--- config.mk ---
export PLATFORM = asap7
export DESIGN_NAME = seq_multiplier_n
export DESIGN_NICKNAME = d
export VERILOG_FILES = /design/src/rtl/seq_multiplier_n.sv
export SDC_FILE = /design/constraint.sdc
export NUM_CORES = 1
export LEC_CHECK = 0
export ABC_AREA = 0
export BUFFER_PORTS_ARGS = -buffer_cell BUFx2_ASAP7_75t_R
export CORE_MARGIN = 0.5
export CORE_UTILIZATION = 43
export CORNER = BC
export CTS_CLUSTER_DIAMETER = 5
export DETAILED_ROUTE_END_ITERATION = 8
export PLACE_DENSITY_LB_ADDON = 0.3
export REMOVE_ABC_BUFFERS = 1
export SLEW_MARGIN = 20
export SYNTH_ARGS = -nofsm -noshare
export SYNTH_HDL_FRONTEND = slang
export SYNTH_SLANG_ARGS = --single-unit
export TNS_END_PERCENT = 50
--- constraint.sdc ---
# times in ps, capacitances in fF
create_clock -name Clk -period 254 [get_ports Clk]
set_input_delay 25.4 -clock Clk [delete_from_list [all_inputs] [get_ports Clk]]
set_output_delay 25.4 -clock Clk [all_outputs]
set_load 1 [all_outputs]
--- src/rtl/seq_multiplier_n.sv ---
// Shift-add sequential multiplier: WIDTH iterations after Start, product on {X, Aval, Bval}.
// Define MULT_SIGNED_EN to add the Signed_Mode port and two's-complement datapath.
module seq_multiplier_n #(
  parameter int WIDTH = 8
) (
  input  logic             Clk,
  input  logic             Reset,
  input  logic             Start,
`ifdef MULT_SIGNED_EN
  input  logic             Signed_Mode,
`endif
  input  logic [WIDTH-1:0] Multiplicand,
  input  logic [WIDTH-1:0] Multiplier,
  output logic             Busy,
  output logic             Done,
  output logic [WIDTH-1:0] Aval,
  output logic [WIDTH-1:0] Bval,
  output logic             X
);

  localparam int CNT_W = $clog2(WIDTH + 1);
  localparam logic [CNT_W-1:0] LAST = CNT_W'(WIDTH - 1);

  typedef enum logic [1:0] {IDLE, RUN, DONE} state_t;

  state_t           state_q, state_d;
  logic [WIDTH-1:0] a_q, a_d;
  logic [WIDTH-1:0] b_q, b_d;
  logic [WIDTH-1:0] m_q, m_d;
  logic             x_q, x_d;
  logic [CNT_W-1:0] cnt_q, cnt_d;
  logic [WIDTH:0]   sum;
  logic             fill;

`ifdef MULT_SIGNED_EN
  logic             sgn_q, sgn_d;
  logic             sub;
  logic [WIDTH:0]   m_ext;
  logic [WIDTH:0]   addend;

  // Final iteration subtracts the multiplicand when the multiplier sign bit is set.
  always_comb begin
    m_ext  = {sgn_q & m_q[WIDTH-1], m_q};
    sub    = sgn_q & (cnt_q == LAST) & b_q[0];
    addend = '0;
    if (b_q[0]) begin
      addend = sub ? ~m_ext : m_ext;
    end
    sum  = {sgn_q & a_q[WIDTH-1], a_q} + addend + {{WIDTH{1'b0}}, sub};
    fill = sgn_q & sum[WIDTH];
  end
`else
  always_comb begin
    sum  = {1'b0, a_q} + (b_q[0] ? {1'b0, m_q} : {(WIDTH+1){1'b0}});
    fill = 1'b0;
  end
`endif

  always_comb begin
    state_d = state_q;
    a_d     = a_q;
    b_d     = b_q;
    m_d     = m_q;
    x_d     = x_q;
    cnt_d   = cnt_q;
`ifdef MULT_SIGNED_EN
    sgn_d   = sgn_q;
`endif
    case (state_q)
      IDLE: begin
        if (Start) begin
          a_d     = '0;
          b_d     = Multiplier;
          m_d     = Multiplicand;
          x_d     = 1'b0;
          cnt_d   = '0;
`ifdef MULT_SIGNED_EN
          sgn_d   = Signed_Mode;
`endif
          state_d = RUN;
        end
      end
      RUN: begin
        {x_d, a_d, b_d} = {fill, sum, b_q[WIDTH-1:1]};
        cnt_d = cnt_q + CNT_W'(1);
        if (cnt_q == LAST) begin
          state_d = DONE;
        end
      end
      DONE: begin
        if (!Start) begin
          state_d = IDLE;
        end
      end
      default: state_d = IDLE;
    endcase
  end

  always_ff @(posedge Clk) begin
    if (Reset) begin
      state_q <= IDLE;
      a_q     <= '0;
      b_q     <= '0;
      m_q     <= '0;
      x_q     <= 1'b0;
      cnt_q   <= '0;
`ifdef MULT_SIGNED_EN
      sgn_q   <= 1'b0;
`endif
    end else begin
      state_q <= state_d;
      a_q     <= a_d;
      b_q     <= b_d;
      m_q     <= m_d;
      x_q     <= x_d;
      cnt_q   <= cnt_d;
`ifdef MULT_SIGNED_EN
      sgn_q   <= sgn_d;
`endif
    end
  end

  assign Busy = (state_q == RUN);
  assign Done = (state_q == DONE);
  assign Aval = a_q;
  assign Bval = b_q;
  assign X    = x_q;

endmodule

==> results of run 1 <==
[final timing paths]
path | to
max | Aval[7]$_SDFFE_PP0P_
min | m_q[0]$_SDFFE_PP0P_
max reg2reg | Aval[7]$_SDFFE_PP0P_
min reg2reg | Bval[5]$_SDFFE_PP0P_
[worst max-delay path: stages (launching register included)]
cell and delay, ps:
DFFHQNx1 46, OR3x2 30, INVx2 8, FAx1 20, OR4x1 30, OA21x2 15
AND2x4 14, AO221x1 26, OR3x1 21, AND5x1 19, OAI22x1 8
[per-layer routing]
layer	share of wire, %	GRT usage [%]
M2	43	18.83
M3	47	15.55
M4	7.2	2.645
M5	3.2	2.539
M6	0	0
M7	0	0
[cells by family after synthesis]
kind of cell	share of synthesized area, %
AND/OR/NAND/NOR	26.71
AO/OA/AOI/OAI	27.34
buffers and inverters	8.155
flip-flops	31.36
XOR/XNOR	4.600
adder cells (fa/ha/maj)	1.673
other	0.1568
[stage by stage]
stage                     power [uW]  util (%)  instance area (um2)
after floorplan                264.2         -                26.75
after global placement         288.8     50.86                31.83
after detailed placement       289.0     50.86                31.83
after CTS                      427.0     52.61                32.92
after global routing           440.8     53.22                33.30
final                          428.4     53.22                33.30
[where the power goes]
part	switching, uW	internal [uW]
Clock	62.4	79.4
Combinational	40.8	44.8
Sequential	11.8	189
[registers in the layout, indices dropped and copies added, names as in the netlist]
register,count
Aval,8
m_q,8
Bval,8
cnt_q,4
state_q,2
[cell type report]
class / count / area [um2] / share of cell area (%)
Clock buffer: 7 / 0.8311 / 2.496
Sequential cell: 30 / 8.748 / 26.27
Timing Repair Buffer: 50 / 3.893 / 11.69
Tap cell: 58 / 1.691 / 5.079
Multi-Input combinational cell: 150 / 16.94 / 50.88
Tie cell: 1 / 0.04374 / 0.1313
Inverter: 26 / 1.152 / 3.459
[repair_timing]
action | 4_1_cts | 5_1_grt
setup buffers | 2 | 3
cloned | 1 | 0
hold buffers | 0 | 0
gates resized for setup | 1 | 2
endpoints found under the setup margin | 2 | 2
pin swaps | 2 | 14
[placed cells by master (no fill, tap or decap), types with 5 or more instances in the layout]
| cell | instances |
|---|---|
| AO21x1 | 5 |
| OR2x2 | 11 |
| AND2x2 | 9 |
| XNOR2x2 | 7 |
| BUFx3 | 12 |
| AOI211x1 | 8 |
| INVx1 | 25 |
| NAND2x1 | 26 |
| OA21x2 | 10 |
| NOR2x1 | 6 |
| AND3x1 | 5 |
| BUFx2 | 42 |
| OA211x2 | 17 |
| OR3x1 | 9 |
| DFFHQNx1 | 30 |
==> flow_summary_export.csv, run 1 <==
group,metric,value,unit
status,status,"completed",
yosys,syn_avg_cell_area,0.1262,um2
layout,antennaDiodeCount,0,
critical_path,critical_path_class,"flop to flop",
place,place_ws,0.1962,ps
timing,worst_pin_slew,106.6,ps
critical_path,crit_required,278,ps
global_routing,grt_pass1_wl,823,um
yosys,synthDistinctLibCells,36,
timing,period_minus_slack,251.1,ps
critical_path,critPathLaunch,"Bval[0]$_SDFFE_PP0P_",
run,maxCapViolations,0,
die,num_rows,29,
die,fp.dieH,9.053,um
power,max-vdd-ir-drop,0.002483,V
timing,slew_violations,0,
global_routing,grt.total_usage,8.105,%
die,pin_count,38,
critical_path,cp.arrival,276,ps
clock_network,cts_tree,"done",
yosys,syn-cell-area,27.89,um2
place,gp_congestion,0.5356,
yosys,ys_async_sr_fraction,0,%
global_routing,grt_pass1_vias,1915,
detailed_routing,route.m4.wl,36,um
timing,max-slew-margin-rel,66.68,%
timing,max_freq,3982,MHz
yosys,synthTopCellsByArea,"DFFHQNx1 31%, NAND2x1 8.2%, OA211x2 7.1%, AOI211x1 5.0%, INVx1 4.1%",
timing,timing.final.crit_share,98.88,%
clock_network,clkTransAtPathRegs,21,ps
timing,hold_violations,0,
layout,fillerInstances,349,
min_path,holdPathStages,2,
power,power_per_cell_area,12860,nW/um2
clock_network,clockRootBuffer,"BUFx2",
timing,tns,0,ps
place,dp_hpwl,364.5,um
clock_network,cts-buffers-inserted,5,
die,start_util,44.57,%
detailed_routing,wl,503,um
critical_path,r2r_cells,10,
place,dpl.cell_count,309,
timing,rsz0062_at_grt,"yes",
die,coreArea,62.58,um2
die,die-area,81.96,um2
layout,nNetsFinal,284,
yosys,syn_inst,221,
yosys,synth_seq_cells,30,
critical_path,r2r-start,"Bval[0]$_SDFFE_PP0P_",
detailed_routing,drc_errors,0,
clock_network,clock_path_buffers,2,
clock_network,clkLatencyLatePin,37,ps
detailed_routing,drt_iter0_drc,57,
die,die_w,9.053,um
timing,fin_ws,2.856,ps
clock_network,cts.sinks,30,
layout,synthToLayoutAreaGrowth,19.39,%
global_routing,grt_overflow_total,0,
global_routing,grt_max_degree,19,
layout,layout-drive-gt1-share,47.73,%
yosys,ys_seq_area_share,31.36,%
critical_path,path_max_fanout,4,
place,port_buffers,36,
detailed_routing,m2Wirelength,215,um
yosys,synth_common_cells,"30 x DFFHQNx1, 26 x INVx1, 26 x NAND2x1",
power,total_leakage_power,0.02152,uW
timing,fin_worst_skew,2.808,ps
detailed_routing,dr_wl_m3,234,um
clock_network,cts_htree_levels,2,
yosys,synth.top_cell.area_share,31.36,%
min_path,hold_class,"input pin to flop",
detailed_routing,viasPerCell,6.503,
yosys,yosysTopAreaCell,"DFFHQNx1",
min_path,hp-start,"Multiplicand[0]",
detailed_routing,num_vias,2094,
detailed_routing,ant_nets,0,
detailed_routing,firstDrtPassIters,3,
yosys,yosysMostFrequentCell,"DFFHQNx1",
timing,setup_viol,0,
timing,whs,6.096,ps
critical_path,reg2reg_setup_slack,3,ps
yosys,ys_warn_count,1,
critical_path,crit_path_start_kind,"flop",
critical_path,cp-end-kind,"flop",
yosys,ys.flop_type,"DFFHQNx1",
detailed_routing,wire_per_inst,1.562,um
layout,fin_cells,322,
Power figures use the tool's default switching activity.
==> run 2, diff against run 1 <==
--- a/config.mk
+++ b/config.mk
@@ -5,10 +5,10 @@
 export SDC_FILE = /design/constraint.sdc
 export NUM_CORES = 1
 export LEC_CHECK = 0
-export ABC_AREA = 0
+export ABC_AREA = 1
 export BUFFER_PORTS_ARGS = -buffer_cell BUFx2_ASAP7_75t_R
 export CORE_MARGIN = 0.5
-export CORE_UTILIZATION = 43
+export CORE_UTILIZATION = 50
 export CORNER = BC
 export CTS_CLUSTER_DIAMETER = 5
 export DETAILED_ROUTE_END_ITERATION = 8
==> flow_summary_export.csv, run 2 <==
group,metric,value,unit
status,status,"completed",
clock_network,clkTransAtPathRegs,24,ps
timing,rsz0062_at_grt,"no",
yosys,yosys.area_share.simple,25.93,%
yosys,syn_avg_cell_area,0.1152,um2
critical_path,crit_chain,"BUFx3 -> NOR2x1 -> XOR2x2 -> INVx1 -> OAI21x1 -> OAI21x1 -> AOI21x1 -> NAND2x1 -> AOI21x1",
timing,tns,0,ps
global_routing,grt.total_usage,8.565,%
power,total_leakage_power,0.01985,uW
yosys,ys_warn_count,1,
die,num_rows,27,
die,pin_count,38,
timing,period_minus_slack,223.4,ps
critical_path,r2r-start,"Bval[0]$_SDFFE_PP0P_",
timing,worst_pin_slew,114.1,ps
critical_path,cp-end-kind,"flop",
critical_path,path_max_fanout,10,
clock_network,cts.sinks,30,
power,max-vdd-ir-drop,0.004597,V
run,maxCapViolations,0,
critical_path,slowest_delay,58,ps
die,die_w,8.498,um
die,die-area,72.22,um2
detailed_routing,drc_errors,0,
place,dpl_cell_area,31.24,um2
clock_network,cts_tree,"done",
yosys,synth_comb_area_leader,"compound AO/OA/AOI/OAI gates",
layout,final_common_cell,"INVx1",
critical_path,r2r-end,"Aval[5]$_SDFFE_PP0P_",
detailed_routing,firstDrtPassIters,2,
timing,timing.final.crit_share,87.93,%
min_path,hp-start,"Reset",
critical_path,cp.arrival,251,ps
place,gp_congestion,0.4938,
place,dpl.cell_count,326,
min_path,whs_endpoint,"Aval[6]$_SDFFE_PP0P_",
yosys,synth_common_cells,"42 x INVx1, 33 x NAND2x1, 30 x DFFHQNx1",
timing,slew_violations,0,
detailed_routing,viasPerCell,5.877,
min_path,holdPathStages,2,
yosys,ys_async_sr_fraction,0,%
layout,layout-drive-gt1-share,28.93,%
timing,max-slew-margin-rel,64.35,%
timing,fin_worst_skew,2.608,ps
yosys,synthDistinctLibCells,29,
global_routing,grt_pass1_vias,1921,
detailed_routing,ant_nets,0,
power,power_per_cell_area,14150,nW/um2
layout,layout_common_cells,"42 x INVx1, 41 x BUFx2, 33 x NAND2x1",
critical_path,critical_path_class,"flop to flop",
critical_path,r2r_cells,9,
place,port_buffers,36,
layout,fillerInstances,324,
timing,setup_viol,0,
yosys,yosysTopAreaCell,"DFFHQNx1",
critical_path,crit_path_start_kind,"flop",
critical_path,reg2reg_setup_slack,31,ps
critical_path,worst-path-buf-inv,2,
clock_network,hold_buffers,0,
detailed_routing,num_vias,1963,
layout,fin_cells,334,
layout,antennaDiodeCount,0,
detailed_routing,wire_per_inst,1.353,um
timing,hold_violations,0,
yosys,synth.top_cell.area_share,31.12,%
die,coreArea,54.33,um2
detailed_routing,drt_iter0_drc,10,
yosys,ys.flop_type,"DFFHQNx1",
layout,multi_input_area,15.82,um2
clock_network,clock_path_buffers,2,
clock_network,clkLatencyLatePin,37,ps
die,fp.dieH,8.498,um
yosys,synth_seq_cells,30,
yosys,ys_seq_area_share,31.12,%
layout,nNetsFinal,299,
clock_network,cts_setup_buffers,0,
power,p_total,458.3,uW
yosys,synthTopCellsByArea,"DFFHQNx1 31%, NAND2x1 10%, AO21x1 8.4%, AOI21x1 7.5%, INVx1 6.5%",
yosys,synth-compound-area-share,26.76,%
clock_network,cts-buffers-inserted,5,
clock_network,cts_htree_levels,2,
detailed_routing,wl,452,um
yosys,synth_fa_ha_area_share,0.7261,%
yosys,synthXorXnorAreaFrac,2.853,%
global_routing,grt_pass1_wl,766,um
critical_path,crit_slowest_cell,"DFFHQNx1",
timing,max_freq,4477,MHz
critical_path,critPathTopFamily,"flip-flops",
yosys,syn-cell-area,28.11,um2
global_routing,grt_overflow_total,0,
place,dp_hpwl,333.3,um
layout,ff_latch_area,8.748,um2
timing,whs,2.335,ps
min_path,hold_class,"input pin to flop",
clock_network,clockRootBuffer,"BUFx2",
yosys,yosysMostFrequentCell,"INVx1",
layout,design_area,32.40,um2
clock_network,cts_resized,0,
yosys,syn_inst,244,
layout,synthToLayoutAreaGrowth,15.25,%
critical_path,crit_required,281,ps
global_routing,grt_max_degree,24,
die,start_util,51.74,%
## run 2: cell families (layout without fill, tap and decap cells)
logic type / count (synthesis) / after routing
adder cells (fa/ha/maj): 1 / 1
other: 1 / 1
AO/OA/AOI/OAI: 71 / 71
flip-flops: 30 / 30
AND/OR/NAND/NOR: 78 / 78
buffers and inverters: 58 / 94
XOR/XNOR: 5 / 5
## run 2: final cells by class
type                    instances  share of cell area [%]
multi-input cells             155                   48.83
flip-flops and latches         30                   27.00
repair buffers                 40                   9.181
inverters                      46                   6.436
well taps                      54                   4.860
clock buffers                   8                   3.555
tie cells                       1                  0.1350
## run 2: worst max path at each step
stage / from / end / slack (ps) / cells past startpoint
final: Bval[0]$_SDFFE_PP0P_ / Aval[5]$_SDFFE_PP0P_ / 31 / 9
after global routing: Bval[0]$_SDFFE_PP0P_ / Aval[7]$_SDFFE_PP0P_ / 23 / 9
after CTS: Bval[0]$_SDFFE_PP0P_ / Aval[7]$_SDFFE_PP0P_ / 32 / 9
after detailed placement: Bval[0]$_SDFFE_PP0P_ / Aval[7]$_SDFFE_PP0P_ / 33 / 9
after global placement: Bval[0]$_SDFFE_PP0P_ / Aval[7]$_SDFFE_PP0P_ / 36 / 9
after floorplan: Bval[0]$_SDFFE_PP0P_ / Aval[5]$_SDFFE_PP0P_ / 5 / 9
## run 2: through the flow
step	worst slack [ps]	utilization (%)
floorplan	5.077	-
global placement	36.10	57.51
detailed placement	33.06	57.51
CTS	31.54	59.64
global route	22.98	59.64
finish	30.65	59.64
## run 2: metal layers
metal / part of all wire [%] / vias up / wire, um / global-route usage [%]
M7: 0 / - / 0 / 0
M6: 0 / 0 / 0 / 0
M5: 3.3 / 0 / 15 / 2.622
M4: 7.5 / 29 / 34 / 2.690
M3: 47 / 80 / 214 / 17.07
M2: 41 / 1018 / 187 / 19.16
M1: - / 836 / - / -
## run 2: where the power goes
part           leakage, uW  switching [uW]  internal, uW  total (uW)
clock network     0.000989            69.1           115         184
registers          0.00488            9.15           188         197
logic               0.0140            41.6          36.0        77.5
==> run 3, diff against run 2 <==
--- a/config.mk
+++ b/config.mk
@@ -12,7 +12,7 @@
 export CORNER = BC
 export CTS_CLUSTER_DIAMETER = 5
 export DETAILED_ROUTE_END_ITERATION = 8
-export PLACE_DENSITY_LB_ADDON = 0.3
+export PLACE_DENSITY = 0.76
 export REMOVE_ABC_BUFFERS = 1
 export SLEW_MARGIN = 20
 export SYNTH_ARGS = -nofsm -noshare
==> flow_summary_export.csv, run 3 (same netlist as run 2, synthesis figures left out) <==
group,metric,value,unit
status,status,"completed",
critical_path,path_max_fanout,10,
timing,hold_violations,0,
power,p_clk_share,28.0,%
detailed_routing,wire_per_inst,1.366,um
critical_path,crit_end,"Aval[7]$_SDFFE_PP0P_",
die,coreArea,54.33,um2
timing,slew_violations,0,
run,maxCapViolations,0,
critical_path,crit_required,281,ps
clock_network,clkTransAtPathRegs,23,ps
clock_network,cts.sinks,30,
power,seqPwrFrac,51.6,%
timing,max-slew-margin-rel,65.04,%
clock_network,clkLatencyLatePin,38,ps
clock_network,cts_tree,"done",
critical_path,r2r-start,"Bval[0]$_SDFFE_PP0P_",
clock_network,clock_path_buffers,2,
layout,layout-drive-gt1-share,28.67,%
timing,tns,0,ps
detailed_routing,drc_errors,0,
die,start_util,51.74,%
power,total_leakage_power,0.01928,uW
critical_path,r2r-end,"Aval[7]$_SDFFE_PP0P_",
critical_path,crit_path_start_kind,"flop",
die,pin_count,38,
timing,worst_pin_slew,111.9,ps
die,num_rows,27,
critical_path,cp.arrival,247,ps
die,fp.dieH,8.498,um
power,switching_share,30.92,%
clock_network,cts_resized,0,
detailed_routing,viasPerCell,5.901,
global_routing,grt_overflow_total,0,
critical_path,cp-end-kind,"flop",
timing,period_minus_slack,219.1,ps
timing,max_freq,4564,MHz
timing,whs,2.915,ps
detailed_routing,wl,455,um
timing,timing.final.crit_share,86.25,%
global_routing,grt_max_degree,24,
timing,fin_ws,34.92,ps
place,dp_hpwl,344.1,um
place,port_buffers,36,
power,max-vdd-ir-drop,0.002405,V
critical_path,critPathLaunch,"Bval[0]$_SDFFE_PP0P_",
die,die_w,8.498,um
global_routing,grt.total_usage,8.491,%
die,die-area,72.22,um2
power,power_frac_comb,20.4,%
critical_path,r2r_cells,9,
layout,synthToLayoutAreaGrowth,13.28,%
detailed_routing,firstDrtPassIters,2,
place,place_ws,39.13,ps
detailed_routing,num_vias,1965,
layout,fillerInstances,334,
clock_network,cts_setup_buffers,0,
global_routing,grt_pass1_wl,746,um
detailed_routing,ant_nets,0,
critical_path,reg2reg_setup_slack,35,ps
layout,layout_common_cells,"42 x INVx1, 41 x BUFx2, 33 x NAND2x1",
clock_network,clockRootBuffer,"BUFx2",
layout,final_common_cell,"INVx1",
timing,setup_viol,0,
critical_path,critical_path_class,"flop to flop",
power,power_per_cell_area,12020,nW/um2
global_routing,grt_pass1_vias,1803,
timing,rsz0062_at_grt,"no",
timing,fin_worst_skew,3.948,ps
clock_network,cts-buffers-inserted,5,
layout,nNetsFinal,298,
power,power.internal,264.3,uW
min_path,hold_class,"input pin to flop",
place,gp_congestion,0.5002,
power,switching_power,118.3,uW
layout,antennaDiodeCount,0,
clock_network,hold_buffers,0,
detailed_routing,drt_iter0_drc,55,
clock_network,cts_htree_levels,2,
run 3: changes by cell type in the layout (fill, tap and decap cells not counted), sizes merged:
cell  change
INV       +2
BUF       -3
run 3: critical path, cell delays in order, from the launching register on:
cell and delay, ps:
DFFHQNx1 60, BUFx6f 26, NOR2x1 14, XOR2x2 28
INVx1 14, OAI21x1 18, OAI21x1 15, OAI21x1 12
NAND2x1 8, AOI21x1 9
run 3: worst min-delay path by stage:
stage / startpoint / to / slack, ps / cells past startpoint
2_1_floorplan: Reset / Aval[1]$_SDFFE_PP0P_ / 20 / 1
3_3_place_gp: Reset / Aval[3]$_SDFFE_PP0P_ / 45 / 2
3_5_place_dp: Bval[5]$_SDFFE_PP0P_ / Bval[5]$_SDFFE_PP0P_ / 45 / 2
4_1_cts: Reset / Bval[7]$_SDFFE_PP0P_ / 2 / 2
5_1_grt: Reset / Bval[7]$_SDFFE_PP0P_ / 2 / 2
6_report: Reset / Aval[5]$_SDFFE_PP0P_ / 3 / 2
run 3: layer usage:
metal | part of all wire, % | wire, um | vias up | GRT usage, %
M1 | - | - | 834 | -
M2 | 42 | 191 | 1025 | 19.17
M3 | 47 | 212 | 79 | 16.19
M4 | 6.4 | 29 | 27 | 2.451
M5 | 4.6 | 21 | 0 | 3.620
M6 | 0 | 0 | 0 | 0
M7 | 0 | 0 | - | 0
run 3: through the flow:
step | total power [uW] | util, % | instance area [um2] | instances
3_3_place_gp | 281.8 | 57.46 | 31.22 | 325
4_1_cts | 384.4 | 58.62 | 31.84 | 333
6_report | 382.6 | 58.62 | 31.84 | 333
5_1_grt | 393.3 | 58.62 | 31.84 | 333
3_5_place_dp | 282.3 | 57.46 | 31.22 | 325
2_1_floorplan | 260.4 | - | 26.70 | 232
run 3: power groups by stage:
stage	Combinational, uW	Sequential [uW]	Clock, uW
after floorplan	54.7	206	0
after global placement	77.5	204	0
after detailed placement	77.9	204	0
after CTS	78.1	197	109
after global routing	81.4	198	114
final	77.9	197	107
run 3: final cells by class:
type | instances | area, um2 | area share [%]
clock buffer | 6 | 0.4811 | 1.511
clock inverter | 2 | 0.1458 | 0.4579
inverter | 46 | 2.085 | 6.548
multi-input combinational | 155 | 15.82 | 49.68
sequential | 30 | 8.748 | 27.47
tap | 54 | 1.575 | 4.945
tie | 1 | 0.04374 | 0.1374
timing repair buffer | 39 | 2.945 | 9.249
